===== src/rtl/uart_pkg.sv =====
// Shared UART definitions: parity modes, transmitter FSM states and baud helper.
// Reused by the LCD mirror and later serial blocks.
package uart_pkg;

   localparam int PARITY_NONE = 0;
   localparam int PARITY_ODD  = 1;
   localparam int PARITY_EVEN = 2;

   typedef enum logic [2:0] {
      ST_IDLE,
      ST_START,
      ST_DATA,
      ST_PARITY,
      ST_STOP
   } tx_state_t;

   function automatic int clks_per_bit(input int clock_rate, input int baud_rate);
      return clock_rate / baud_rate;
   endfunction

endpackage


===== src/rtl/uart_fifo.sv =====
// Synchronous FIFO with first-word fall-through: the head word is always
// presented on o_rdata, so a pop consumes it with no extra cycle.
module uart_fifo
   import uart_pkg::*;
#(
   parameter int WIDTH = 8,
   parameter int DEPTH = 4
) (
   input  logic                       clk,
   input  logic                       rst,
   input  logic                       i_push,
   input  logic [WIDTH-1:0]           i_wdata,
   input  logic                       i_pop,
   output logic [WIDTH-1:0]           o_rdata,
   output logic                       o_full,
   output logic                       o_empty,
   output logic [$clog2(DEPTH+1)-1:0] o_count
);

   localparam int AW = $clog2(DEPTH);
   localparam int CW = $clog2(DEPTH+1);

   logic [WIDTH-1:0] r_mem [DEPTH];
   logic [AW-1:0]    r_wr_ptr;
   logic [AW-1:0]    r_rd_ptr;
   logic [CW-1:0]    r_count;
   logic             w_push;
   logic             w_pop;

   // Full/empty are judged on the pre-edge count, so a push into a full
   // FIFO is refused even when a pop happens on the same edge.
   assign w_push = i_push && !o_full;
   assign w_pop  = i_pop && !o_empty;

   always_ff @(posedge clk or posedge rst) begin
      if (rst) begin
         r_wr_ptr <= '0;
         r_rd_ptr <= '0;
         r_count  <= '0;
      end else begin
         if (w_push) r_wr_ptr <= r_wr_ptr + 1'b1;
         if (w_pop)  r_rd_ptr <= r_rd_ptr + 1'b1;
         case ({w_push, w_pop})
            2'b10:   r_count <= r_count + 1'b1;
            2'b01:   r_count <= r_count - 1'b1;
            default: r_count <= r_count;
         endcase
      end
   end

   always_ff @(posedge clk) begin
      if (w_push) r_mem[r_wr_ptr] <= i_wdata;
   end

   assign o_rdata = r_mem[r_rd_ptr];
   assign o_full  = (r_count == CW'(DEPTH));
   assign o_empty = (r_count == '0);
   assign o_count = r_count;

endmodule


===== src/rtl/uart_tx_fifo.sv =====
// Buffered UART transmitter: valid/ready word input into a small FIFO,
// serialised with configurable baud, width, parity and stop bits.
module uart_tx_fifo
   import uart_pkg::*;
#(
   parameter int CLOCK_RATE = 1000,
   parameter int BAUD_RATE  = 100,
   parameter int DATA_BITS  = 8,
   parameter int PARITY     = 0,
   parameter int STOP_BITS  = 1,
   parameter int FIFO_DEPTH = 4
) (
   input  logic                            clk,
   input  logic                            reset,
   input  logic [DATA_BITS-1:0]            data_in,
   input  logic                            data_valid,
   output logic                            data_ready,
   output logic                            tx_pin,
   output logic                            busy,
   output logic [$clog2(FIFO_DEPTH+1)-1:0] fifo_count
);

   localparam int CPB = clks_per_bit(CLOCK_RATE, BAUD_RATE);
   localparam int BCW = (CPB > 1) ? $clog2(CPB) : 1;
   localparam int IW  = $clog2(DATA_BITS);
   localparam int CW  = $clog2(FIFO_DEPTH+1);

   localparam logic [BCW-1:0] BAUD_LAST = BCW'(CPB - 1);
   localparam logic [IW-1:0]  DATA_LAST = IW'(DATA_BITS - 1);
   localparam logic [IW-1:0]  STOP_LAST = IW'(STOP_BITS - 1);

   if ((BAUD_RATE <= 0) || (CLOCK_RATE % BAUD_RATE != 0) || (CPB < 2)) begin : g_bad_baud
      $error("uart_tx_fifo: CLOCK_RATE/BAUD_RATE must be an integer >= 2");
   end
   if ((DATA_BITS < 5) || (DATA_BITS > 9)) begin : g_bad_data_bits
      $error("uart_tx_fifo: DATA_BITS must be 5..9");
   end
   if ((PARITY < PARITY_NONE) || (PARITY > PARITY_EVEN)) begin : g_bad_parity
      $error("uart_tx_fifo: PARITY must be 0, 1 or 2");
   end
   if ((STOP_BITS < 1) || (STOP_BITS > 2)) begin : g_bad_stop_bits
      $error("uart_tx_fifo: STOP_BITS must be 1 or 2");
   end
   if ((FIFO_DEPTH < 2) || ((FIFO_DEPTH & (FIFO_DEPTH - 1)) != 0)) begin : g_bad_depth
      $error("uart_tx_fifo: FIFO_DEPTH must be a power of two >= 2");
   end

   tx_state_t            r_state;
   logic [BCW-1:0]       r_baud;
   logic [IW-1:0]        r_bit;
   logic [DATA_BITS-1:0] r_shift;
   logic                 r_par;
   logic                 r_tx;

   logic [DATA_BITS-1:0] w_fifo_rdata;
   logic                 w_fifo_full;
   logic                 w_fifo_empty;
   logic [CW-1:0]        w_fifo_count;
   logic                 w_bit_end;
   logic                 w_last_stop;
   logic                 w_pop;
   logic                 w_par_calc;

   uart_fifo #(
      .WIDTH (DATA_BITS),
      .DEPTH (FIFO_DEPTH)
   ) u_fifo (
      .clk     (clk),
      .rst     (reset),
      .i_push  (data_valid),
      .i_wdata (data_in),
      .i_pop   (w_pop),
      .o_rdata (w_fifo_rdata),
      .o_full  (w_fifo_full),
      .o_empty (w_fifo_empty),
      .o_count (w_fifo_count)
   );

   assign w_bit_end   = (r_baud == BAUD_LAST);
   assign w_last_stop = (r_state == ST_STOP) && w_bit_end && (r_bit == STOP_LAST);
   // Pop from IDLE, or at the end of the last stop bit so frames run back-to-back.
   assign w_pop       = !w_fifo_empty && ((r_state == ST_IDLE) || w_last_stop);
   assign w_par_calc  = (PARITY == PARITY_ODD) ? ~(^w_fifo_rdata) : (^w_fifo_rdata);

   always_ff @(posedge clk or posedge reset) begin
      if (reset) begin
         r_state <= ST_IDLE;
         r_baud  <= '0;
         r_bit   <= '0;
         r_shift <= '0;
         r_par   <= 1'b0;
         r_tx    <= 1'b1;
      end else begin
         r_baud <= w_bit_end ? '0 : r_baud + 1'b1;
         case (r_state)
            ST_IDLE: begin
               r_baud <= '0;
               r_tx   <= 1'b1;
               if (w_pop) begin
                  r_state <= ST_START;
                  r_shift <= w_fifo_rdata;
                  r_par   <= w_par_calc;
                  r_bit   <= '0;
                  r_tx    <= 1'b0;
               end
            end
            ST_START: begin
               if (w_bit_end) begin
                  r_state <= ST_DATA;
                  r_bit   <= '0;
                  r_tx    <= r_shift[0];
               end
            end
            ST_DATA: begin
               if (w_bit_end) begin
                  if (r_bit == DATA_LAST) begin
                     r_bit <= '0;
                     if (PARITY != PARITY_NONE) begin
                        r_state <= ST_PARITY;
                        r_tx    <= r_par;
                     end else begin
                        r_state <= ST_STOP;
                        r_tx    <= 1'b1;
                     end
                  end else begin
                     r_bit   <= r_bit + 1'b1;
                     r_shift <= r_shift >> 1;
                     r_tx    <= r_shift[1];
                  end
               end
            end
            ST_PARITY: begin
               if (w_bit_end) begin
                  r_state <= ST_STOP;
                  r_bit   <= '0;
                  r_tx    <= 1'b1;
               end
            end
            ST_STOP: begin
               if (w_bit_end) begin
                  if (r_bit == STOP_LAST) begin
                     if (w_pop) begin
                        r_state <= ST_START;
                        r_shift <= w_fifo_rdata;
                        r_par   <= w_par_calc;
                        r_bit   <= '0;
                        r_tx    <= 1'b0;
                     end else begin
                        r_state <= ST_IDLE;
                        r_bit   <= '0;
                        r_tx    <= 1'b1;
                     end
                  end else begin
                     r_bit <= r_bit + 1'b1;
                  end
               end
            end
            default: begin
               r_state <= ST_IDLE;
               r_baud  <= '0;
               r_bit   <= '0;
               r_tx    <= 1'b1;
            end
         endcase
      end
   end

   assign tx_pin     = r_tx;
   assign busy       = (r_state != ST_IDLE) || !w_fifo_empty;
   assign data_ready = !w_fifo_full;
   assign fifo_count = w_fifo_count;

endmodule


===== config.mk =====
export PLATFORM = asap7
export DESIGN_NAME = uart_tx_fifo
export DESIGN_NICKNAME = d
export VERILOG_FILES = /design/src/rtl/uart_pkg.sv /design/src/rtl/uart_fifo.sv /design/src/rtl/uart_tx_fifo.sv
export SDC_FILE = /design/constraint.sdc
export NUM_CORES = 1
export LEC_CHECK = 0
export BUFFER_PORTS_ARGS = -buffer_cell BUFx2_ASAP7_75t_R
export CORE_AREA = 1 1 10.4 10.6
export CORNER = TC
export DETAILED_ROUTE_END_ITERATION = 7
export DIE_AREA = 0 0 11.4 11.6
export PLACE_DENSITY = 0.74
export SLEW_MARGIN = 20
export SYNTH_ARGS = -nofsm -noshare
export SYNTH_HDL_FRONTEND = slang
export SYNTH_HIERARCHICAL = 1
export SYNTH_MINIMUM_KEEP_SIZE = 0
export SYNTH_SLANG_ARGS = --single-unit

===== constraint.sdc =====
# times in ps, capacitances in fF
create_clock -name clk -period 775 [get_ports clk]
set_input_delay 232.5 -clock clk [delete_from_list [all_inputs] [get_ports clk]]
set_output_delay 232.5 -clock clk [all_outputs]
set_load 2 [all_outputs]

==> results of run 1 <==
==> flip-flops by register name (all words and copies together) (netlist names) <==
name,count
r_baud,4
r_bit,3
r_shift,8
r_state,3
tx_pin,1
u_fifo/o_count,3
u_fifo/r_mem,32
u_fifo/r_rd_ptr,2
u_fifo/r_wr_ptr,2
==> per-layer routing <==
layer / up-vias / part of all wire (%) / global-route usage (%)
M2: 1635 / 41 / 15.8
M3: 110 / 51 / 14.9
M6: 0 / 0 / 0
M4: 21 / 5.3 / 1.98
M5: 0 / 2.8 / 2.59
M1: 1219 / - / -
M7: - / 0 / 0
==> how the worst min path moves through the flow <==
stage | startpoint | endpoint | slack (ps) | cells past startpoint
after floorplan | r_shift[7] | r_shift[7] | 57 | 1
after global placement | r_shift[7] | r_shift[7] | 58 | 1
after detailed placement | r_shift[7] | r_shift[7] | 60 | 1
after CTS | r_shift[7] | r_shift[7] | 58 | 1
after global routing | r_shift[7] | r_shift[7] | 59 | 1
final | r_shift[7] | r_shift[7] | 57 | 1
==> through the flow <==
step / hold WS [ps] / setup slack [ps] / cells / utilization, % / instance area [um^2]
global placement: 58.1 / 342 / 445 / 56.2 / 49.6
global route: 59.4 / 251 / 461 / 59.5 / 52.5
finish: 56.8 / 265 / 461 / 59.5 / 52.5
floorplan: 56.7 / 369 / 377 / - / 48.5
CTS: 57.7 / 263 / 461 / 59.5 / 52.5
detailed placement: 60.2 / 339 / 445 / 56.2 / 49.6
==> kinds of logic (layout without fill, tap and decap cells) <==
family,Yosys count,after routing,share of synthesized area [%]
compound gates,111,111,24.9
xor+xnor,9,9,3.04
simple gates,107,107,22.4
other cells,2,26,0.184
buf+inv,66,80,9.04
flops,58,58,40.4
==> cell type report <==
cell class | count | area (um^2)
Clock inverter | 3 | 0.496
Tie cell | 26 | 1.14
Tap cell | 70 | 2.04
Inverter | 47 | 2.10
Sequential cell | 58 | 19.2
Timing Repair Buffer | 17 | 1.25
Multi-Input combinational cell | 227 | 23.9
Clock buffer | 13 | 2.41
Fill cell | 482 | 35.8
==> cell usage in the layout, fill, tap and decap left out, types with 2 or more instances in the layout <==
cell type     n
INVx1        44
AO21x1       43
NAND2x1      34
DFFHQNx1     32
DFFASRHQNx1  26
TIEHIx1      26
OA21x2       25
BUFx2        25
NOR2x1       23
OA211x2      11
OR3x1        10
AOI21x1      10
AND3x1       10
AND2x2        6
OR2x4         6
AO221x2       6
OAI21x1       5
XOR2x2        5
AO32x1        4
XNOR2x2       4
BUFx24        4
INVx2         3
AND3x4        3
NAND2x2       3
OR4x2         2
AND4x1        2
OR2x2         2
AO22x1        2
AND2x4        2
AO21x2        2
==> critical path, delay by kind of cell (launching register included) <==
family	cells	cell delay [ps]
and+or+nand+nor	2	88
DFF	1	94
buffers and inverters	2	31
==> power breakdown <==
part	switching (W)	total [W]	internal, W
sequential	0.0000505	0.000208	0.000157
combinational	0.000124	0.000282	0.000158
clock	0.0000389	0.000104	0.0000649
==> impl_results.md, run 1 <==
- Slowest CP cell: DFFASRHQNx1
- CP max stage delay: approximately 94 ps
- Final setup vio count: 0
- PD cells: 11300 nW/um^2
- Mapped Cells: ~350
- Period utilisation layout: 65.7%
- Worst setup path end: busy
- CTS tree: built
- Routability cong.: between 0.5 and 0.6
- Period minus WS final: ~510 ps
- Ys Warns: 33
- Worst R2R End: u_fifo/o_count[2]
- Max Fclk: about 2 GHz
- Die area: approximately 130 um^2
- Hold buffers post-CTS: 0
- Setup Total Neg Slack: 0 ps
- GR Util All Layers: 7.24%
- Largest cells by area after synthesis: DFFASRHQNx1, DFFHQNx1, AO21x1, NAND2x1, OA21x2
- Die Y: 11.6 um
- CTS Buf Count: 9
- Area growth syn-to-layout: 10.7%
- Critical Path Start: u_fifo/o_count[0]
- MaxCap Viol Count: 0
- TritonRoute pass-1 iters: 4
- Worst setup SP type: register
- Antenna diodes: 0
- Port bufs: 16
- Post-CTS sizing: 0
- Wire length on M4: approximately 40 um
- Initial DRC Count: 90
- Initial core utilization: ~54%
- Skew final: roughly 6.8 ps
- Share of layout cells above drive strength 1: 29.7%
- # Post-CTS Setup Buffers: 0
- H-tree Lvls: 3
- # IOs: 17
- Kind of critical path: register to primary output
- Clock Latency Late Sink: 64 ps
- Clock buffer depth: 2
- R2r worst-path depth: 7
- Largest net degree at the start of global routing: 35
- Vias in the first global route: approximately 2800
- Yosys cell types: 39
- Core area: between 80 and 90 um^2
- Most frequent cell after synthesis: INVx1
- Worst vdd ir: about 2600 uV
- First-pass GRT wire length: about 1300 um
- Row count: 35
- Synth top area share: just over 20%
- Antenna viol nets, final: 0
- CP max FO: 7
- Routed WL per cell: 1.62 um
- Prevailing post-synth register cell: DFFHQNx1
- Slew Limit Fails: 0
- Vias per cell: around 6.5
- Reg2reg start: r_bit[0]
- Post-Route WL: 749 um
- Relative slew slack: 47.7%
- Root Driver: BUFx2
- Synth top cells by count: INVx1, AO21x1, NAND2x1
- Status: complete, no violations
- Wl on M2: ~300 um
- Die X: 11.4 um
- Clock slew at reported path FFs: about 37 ps
- DR vias: slightly below 3000
- Crit-path cells: AND3x1 -> AND4x1 -> INVx1 -> BUFx2
- Final nets: approximately 400
- Worst min path class: register to register
- Static Leak: between 30 and 40 nW
- Final hold vios: 0
- DP HPWL: about 520 um
- Critical Path RT: between 500 and 600 ps
- CP Capture Type: primary output
- Pwr Total: about 0.0006 W
- Synth area leader: DFFASRHQNx1
- R2R setup slack: 425 ps
- Slew @ Worst Pin: approximately 170 ps
- Grt ovf: 0
- Post-route DRC violation count: 0
- Fraction of registers with async set/reset: between 40% and 50%
- Data arrival, critical path: about 280 ps
- Syn Std Cell Area: between 40 and 50 um^2
- Sequential fraction of the synthesis area: 40.4%
- Unrepaired setup endpoints after global routing: false
- Synth Register Bits: 58
- Syn Area/Cell: 0.134 um^2
- M3 wire len: around 380 um
- CTS Sinks: 58
(Power assumes the default switching activity.)
==> run 2: changes to the inputs <==
Settings changed: ABC_AREA from default to 1, CORE_AREA 1 1 10.4 10.6 to 1 1 10.7 10.9, DIE_AREA 0 0 11.4 11.6 to 0 0 11.7 11.9.
Clock period 775 ps to 510 ps, I/O delays scaled along.
==> run 2 against run 1 <==
Sequential power rose by 9%. Final cell count rose by 7.2%. Combinational power fell by 37%. Area after synthesis rose by 6.1%. Clock skew rose by 0.077 ps. Via count rose by 2.9%. Critical path depth rose by 1. Register-to-register slack got worse by 270 ps. Synthesized cell count rose by 7.6%. Sequential cell count did not move. Largest cell class unchanged. Die area rose by 5.3%. Count of clock-buffer cells in the layout did not move. Highest routed layer unchanged.
==> impl_results.md, run 2 <==
- Top reg by flops: u_fifo/r_mem
- First-pass GRT wire length: 1340 um (+5.7%)
- Period minus WS final: 433 ps
- Final setup vio count: 0 (unchanged)
- Vias in the first global route: 2989 (+6.4%)
- Wire length on M4: 53 um (+33%)
- Critical Path RT: 357 ps (-185 ps)
- Max Fclk: roughly 2.3 GHz
- M3 wire len: 399 um (+4.5%)
- DR vias: 3073 (+2.9%)
- Antenna viol nets, final: 0 (unchanged)
- Antenna diodes: 0 (unchanged)
- Initial core utilization: 53.6% (-0.14 points)
- Vias per cell: 6.22 (-3.9%)
- CTS Buf Count: 9 (unchanged)
- Commonest non-fill, non-tap cell in the layout: AO21x1
- H-tree Lvls: 3 (unchanged)
- Data arrival, critical path: 280 ps (+3 ps)
- Skew final: 6.85 ps (+0.0765 ps)
- # Post-CTS Setup Buffers: 0 (unchanged)
- # IOs: 17 (unchanged)
- Grt ovf: 0 (unchanged)
- Core Util, Final: 57.7% (-1.8 points)
- CTS tree: built
- Static Leak: 42.5 nW (+12%)
- Syn Area/Cell: 0.133 um^2 (-1.4%)
- Max FFs per register: 32 (unchanged)
- Clock slew at reported path FFs: 34 ps (-2 ps)
- Final WS setup: 77.0 ps (-188 ps)
- Ys Warns: 33 (unchanged)
- TritonRoute pass-1 iters: 4 (unchanged)
- Most frequent cell after synthesis: AO21x1
- Synth Register Bits: 58 (unchanged)
- Share of layout cells above drive strength 1: 17.3% (-12 points)
- Wl on M2: 305 um (unchanged)
- Root Driver: BUFx2
- Final nets: 428 (+7.8%)
- Most frequent cells in the layout: AO21x1, INVx1, OAI21x1
- Core area: 94.0 um^2 (+6.4%)
- Reg2reg start: u_fifo/r_rd_ptr[1]
- Prevailing post-synth register cell: DFFHQNx1
- Area growth syn-to-layout: 7.56%
- Port bufs: 16 (unchanged)
- Die X: 11.7 um (+2.6%)
- Sequential fraction of the synthesis area: 38.1% (-2.3 points)
- Hold EP: u_fifo/r_mem[1][0]
- CP max FO: 7 (unchanged)
- CP Capture Type: primary output
- Hold buffers post-CTS: 0 (unchanged)
- Post-route DRC violation count: 0 (unchanged)
- Synth top area share: 19.6% (-1.2 points)
- Largest cells by area after synthesis: DFFASRHQNx1, DFFHQNx1, OAI21x1, AO21x1, NAND2x1
- PD cells: 9180 nW/um^2 (-19%)
- CTS Sinks: 58 (unchanged)
- Routability cong.: 0.526 (-0.36%)
- Worst min path class: register to register
- Post-CTS sizing: 0 (unchanged)
- Min-delay src: u_fifo/r_mem[1][0]
- Initial DRC Count: 57 (-37%)
- Mapped Cells: 380 (+7.6%)
- R2r worst-path depth: 7 (unchanged)
- Largest net degree at the start of global routing: 20 (-43%)
- Worst setup SP type: register
- Relative slew slack: 42.4% (-5.3 points)
- Clock buffer depth: 2 (unchanged)
- Top flop regs: u_fifo/r_mem (32), r_shift (8), r_baud (4)
- Slew Limit Fails: 0 (unchanged)
- Worst vdd ir: 2680 uV (+1.6%)
- Pre-CTS worst setup slack: 141 ps (-198 ps)
- MaxCap Viol Count: 0 (unchanged)
- Period utilisation layout: between 80% and 90%
- Post-Route WL: 777 um (+3.7%)
- Worst R2R End: r_shift[0]
- Die area: 139 um^2 (+5.3%)
- Setup Total Neg Slack: 0 ps (unchanged)
- Slew @ Worst Pin: 184 ps (+17.0 ps)
- Status: complete, no violations
- Yosys cell types: 27 (-31%)
- Final hold vios: 0 (unchanged)
- Unrepaired setup endpoints after global routing: false
- DP HPWL: 567 um (+8.7%)
- Synth top cells by count: AO21x1, INVx1, OAI21x1
- Syn Std Cell Area: 50.4 um^2 (+6.1%)
- R2R setup slack: 156 ps (-269 ps)
- Synth area leader: DFFASRHQNx1
- Die Y: 11.9 um (+2.6%)
- Routed WL per cell: 1.57 um (-3.2%)
- GR Util All Layers: 7.46% (+0.22 points)
- Kind of critical path: register to primary output
- Clock Latency Late Sink: 63 ps (-2 ps)
- Hold Crit Depth: 2 (+1)
- Row count: 36 (+2.9%)
- Fraction of registers with async set/reset: 44.8% (unchanged)
- Layout filler cell count: 515 (+6.8%)
==> run 2: cell count changes in the layout (fill, tap and decap cells not counted), moves of 13 or more <==
cell	before	now
OAI21x1	5	51
OA21x2	25	0
AO21x1	43	60
INVx1	44	59
NAND3x1	1	15
NAND2x2	3	16
==> run 2: metal layers <==
layer / vias to the layer above / GRT usage [%] / share of wire (%)
M2: 1686 / 16.1 / 39
M3: 102 / 15.7 / 51
M6: 0 / 0 / 0
M5: 0 / 2.29 / 2.3
M7: - / 0 / 0
M1: 1259 / - / -
M4: 26 / 2.26 / 6.8
==> run 2: how the worst max path moves through the flow <==
stage                                    end  cells after the start  slack (ps)               from
after floorplan                         busy                      4         188  u_fifo/o_count[0]
after detailed placement  u_fifo/r_mem[2][4]                      5         141         data_valid
after global placement    u_fifo/r_mem[0][7]                      5         149         data_valid
final                                   busy                      5          77         r_state[1]
after CTS                               busy                      5          74         r_state[1]
after global routing                    busy                      5          63         r_state[1]
==> run 2: where the power goes <==
part / leakage (nW) / switching [W] / internal, W
clock: 1.71 / 0.0000521 / 0.0000422
sequential: 11.5 / 0.0000332 / 0.000193
combinational: 29.3 / 0.000103 / 0.0000734
total: 42.5 / 0.000189 / 0.000309
==> run 2: logic make-up (layout without fill, tap and decap cells) <==
group	count (synthesis)	in the layout	synth area share, %
XOR/XNOR	7	7	2.23
other	2	26	0.174
AND/OR/NAND/NOR	109	109	24.1
flip-flops	58	58	38.1
AO/OA/AOI/OAI	123	123	25.1
buffers and inverters	81	99	10.3
==> run 2: worst max-delay path, cell delays in order (launching register included) <==
cell         delay, ps
DFFASRHQNx1        104
NAND2x2             38
INVx2               16
AND3x1              24
INVx2               13
BUFx2               22
==> run 2: metrics by stage <==
step                std cells  hold WS [ps]  total power, W  cell area [um^2]
finish                    494          61.8        0.000497              54.2
floorplan                 404          61.1        0.000399              51.4
global route              494          62.9        0.000517              54.2
detailed placement        478          62.6        0.000408              52.7
CTS                       494          61.7        0.000499              54.2
global placement          478          62.0        0.000405              52.7
==> run 2: area by class of cell <==
class	count	area (um^2)	area share, %
timing repair buffer	17	1.25	2.31
sequential	58	19.2	35.4
multi-input combinational	239	25.9	47.8
inverter	66	3.11	5.73
clock buffer	13	1.25	2.31
tap	72	2.10	3.88
tie	26	1.14	2.10
clock inverter	3	0.248	0.458
==> run 3: changes to the inputs <==
Clock period 510 ps to 400 ps, I/O delays scaled along.
==> run 3 against run 2 <==
Sequential power increased by 25%. Combinational power rose by 36%. Via count rose by 1.1%. Critical path depth is the same. Sequential cell count stayed put. Die area stayed put. Largest power group unchanged. Highest routed layer unchanged.
==> impl_results.md, run 3 (synthesis gave the netlist of run 2 again) <==
- Worst setup SP type: register
- CTS Buf Count: 9 (unchanged)
- Worst min path class: register to register
- TritonRoute pass-1 iters: 3 (-1)
- Clock slew at reported path FFs: 36 ps (+2 ps)
- DR vias: 3107 (+1.1%)
- Critical Path RT: 280 ps (-77 ps)
- Routability cong.: 0.523 (-0.72%)
- Largest net degree at the start of global routing: 20 (unchanged)
- Post-route DRC violation count: 0 (unchanged)
- Unrepaired setup endpoints after global routing: false
- CTS tree: built
- Period minus WS final: 380 ps
- Grt ovf: 0 (unchanged)
- Top flop regs: u_fifo/r_mem (32), r_shift (8), r_baud (4)
- PD cells: 11800 nW/um^2 (+29%)
- Clock buffer depth: 2 (unchanged)
- Final nets: 438 (+2.3%)
- Status: complete, no violations
- Vias per cell: 6.16 (-0.90%)
- CTS Sinks: 58 (unchanged)
- Setup Total Neg Slack: 0 ps (unchanged)
- First-pass GRT wire length: 1330 um (-0.52%)
- Final setup vio count: 0 (unchanged)
- Initial DRC Count: 35 (-39%)
- H-tree Lvls: 3 (unchanged)
- Commonest non-fill, non-tap cell in the layout: AO21x1
- Area growth syn-to-layout: 9.73%
- Post-Route WL: 777 um (unchanged)
- Post-CTS sizing: 0 (unchanged)
- Kind of critical path: register to primary output
- Placed Instance Area: 53.3 um^2 (+1.2%)
- Relative slew slack: 60.0% (+18 points)
- Multi-input logic area: 25.9 um^2 (unchanged)
- Pre-CTS worst setup slack: 71.6 ps (-69.1 ps)
- Period utilisation layout: ~95%
- DP HPWL: 573 um (+1.0%)
- Most frequent cells in the layout: AO21x1, INVx1, OAI21x1
- Max Fclk: between 2 and 3 GHz
- Reg area: 19.2 um^2 (unchanged)
- Die Y: 11.9 um (unchanged)
- Initial core utilization: 53.6% (unchanged)
- # Post-CTS Setup Buffers: 1 (+1)
- Layout filler cell count: 496 (-3.7%)
- GR Util All Layers: 7.39% (-0.065 points)
- Final Cell Area: 55.3 um^2 (+2.0%)
- Top reg by flops: u_fifo/r_mem
- Core area: 94.0 um^2 (unchanged)
- Root Driver: BUFx2
- Max FFs per register: 32 (unchanged)
- Die area: 139 um^2 (unchanged)
- Worst vdd ir: 4130 uV (+54%)
- CP Capture Type: primary output
- Vias in the first global route: 2946 (-1.4%)
- Routed WL per cell: 1.54 um (-2.0%)
- Clock Latency Late Sink: 64 ps (about the same)
- Data arrival, critical path: 260 ps (-20 ps)
- Slew Limit Fails: 0 (unchanged)
- Skew final: 6.55 ps (-0.303 ps)
- Final hold vios: 0 (unchanged)
- Port bufs: 16 (unchanged)
- Die X: 11.7 um (unchanged)
- Row count: 36 (unchanged)
- # IOs: 17 (unchanged)
- Antenna diodes: 0 (unchanged)
- Share of layout cells above drive strength 1: 19.2% (+1.9 points)
- Hold buffers post-CTS: 0 (unchanged)
- Slew @ Worst Pin: 128 ps (-56.4 ps)
- Final WS setup: 20.2 ps (-56.8 ps)
- Antenna viol nets, final: 0 (unchanged)
- MaxCap Viol Count: 0 (unchanged)
- Static Leak: 44.6 nW (+4.9%)
- CP max FO: 6 (-1)
run 3: changes by cell type in the layout (fill, tap and decap cells not counted), sizes merged:
cell and delta:
BUF +7, INV +3
run 3: layout make-up:
type	instances	area share, %
Clock buffer	10	1.98
Sequential cell	58	34.7
Clock inverter	6	1.03
Tie cell	26	2.06
Multi-Input combinational cell	239	46.8
Timing Repair Buffer	27	3.96
Inverter	66	5.62
Tap cell	72	3.80
run 3: through the flow:
step | util (%) | total power, W | cells | hold slack (ps)
floorplan | - | 0.000508 | 404 | 61.1
global placement | 56.7 | 0.000520 | 485 | 62.2
detailed placement | 56.7 | 0.000524 | 485 | 62.6
CTS | 58.6 | 0.000650 | 502 | 61.1
global route | 58.8 | 0.000678 | 504 | 60.0
finish | 58.8 | 0.000653 | 504 | 61.1
run 3: worst max-delay path, stage by stage, from the launching register on:
cell         delay (ps)
DFFASRHQNx1          77
INVx2                26
NOR2x1               21
AND3x1               36
INVx2                13
BUFx2                23
run 3: layer usage:
metal  part of all wire [%]  wire length, um  global-route usage [%]  vias to the layer above
M1                        -                -                       -                     1279
M2                       41              315                    17.0                     1700
M3                       50              391                    15.0                      107
M4                      6.8               53                    2.17                       21
M5                      2.2               17                    1.89                        0
M6                        0                0                       0                        0
M7                        0                0                       0                        -
run 3: final timing paths:
check | startpoint | end | slack, ps | depth (start not counted)
max | u_fifo/o_count[2] | busy | 20 | 5
min | u_fifo/r_mem[3][3] | u_fifo/r_mem[3][3] | 61 | 2
max reg2reg | r_bit[0] | u_fifo/o_count[0] | 67 | 9
min reg2reg | u_fifo/r_mem[3][3] | u_fifo/r_mem[3][3] | 61 | 2
max in group asynchronous | reset | r_baud[1] | 260 | 3
min in group asynchronous | reset | u_fifo/o_count[2] | 63 | 2
run 3: report_power, final:
| group | switching [W] | leakage, nW | internal (W) | total (W) |
|---|---|---|---|---|
| Combinational | 0.000138 | 31.0 | 0.000102 | 0.000240 |
| Clock | 0.0000747 | 2.02 | 0.0000558 | 0.000130 |
| Sequential | 0.0000366 | 11.5 | 0.000246 | 0.000283 |
| Total | 0.000249 | 44.6 | 0.000404 | 0.000653 |
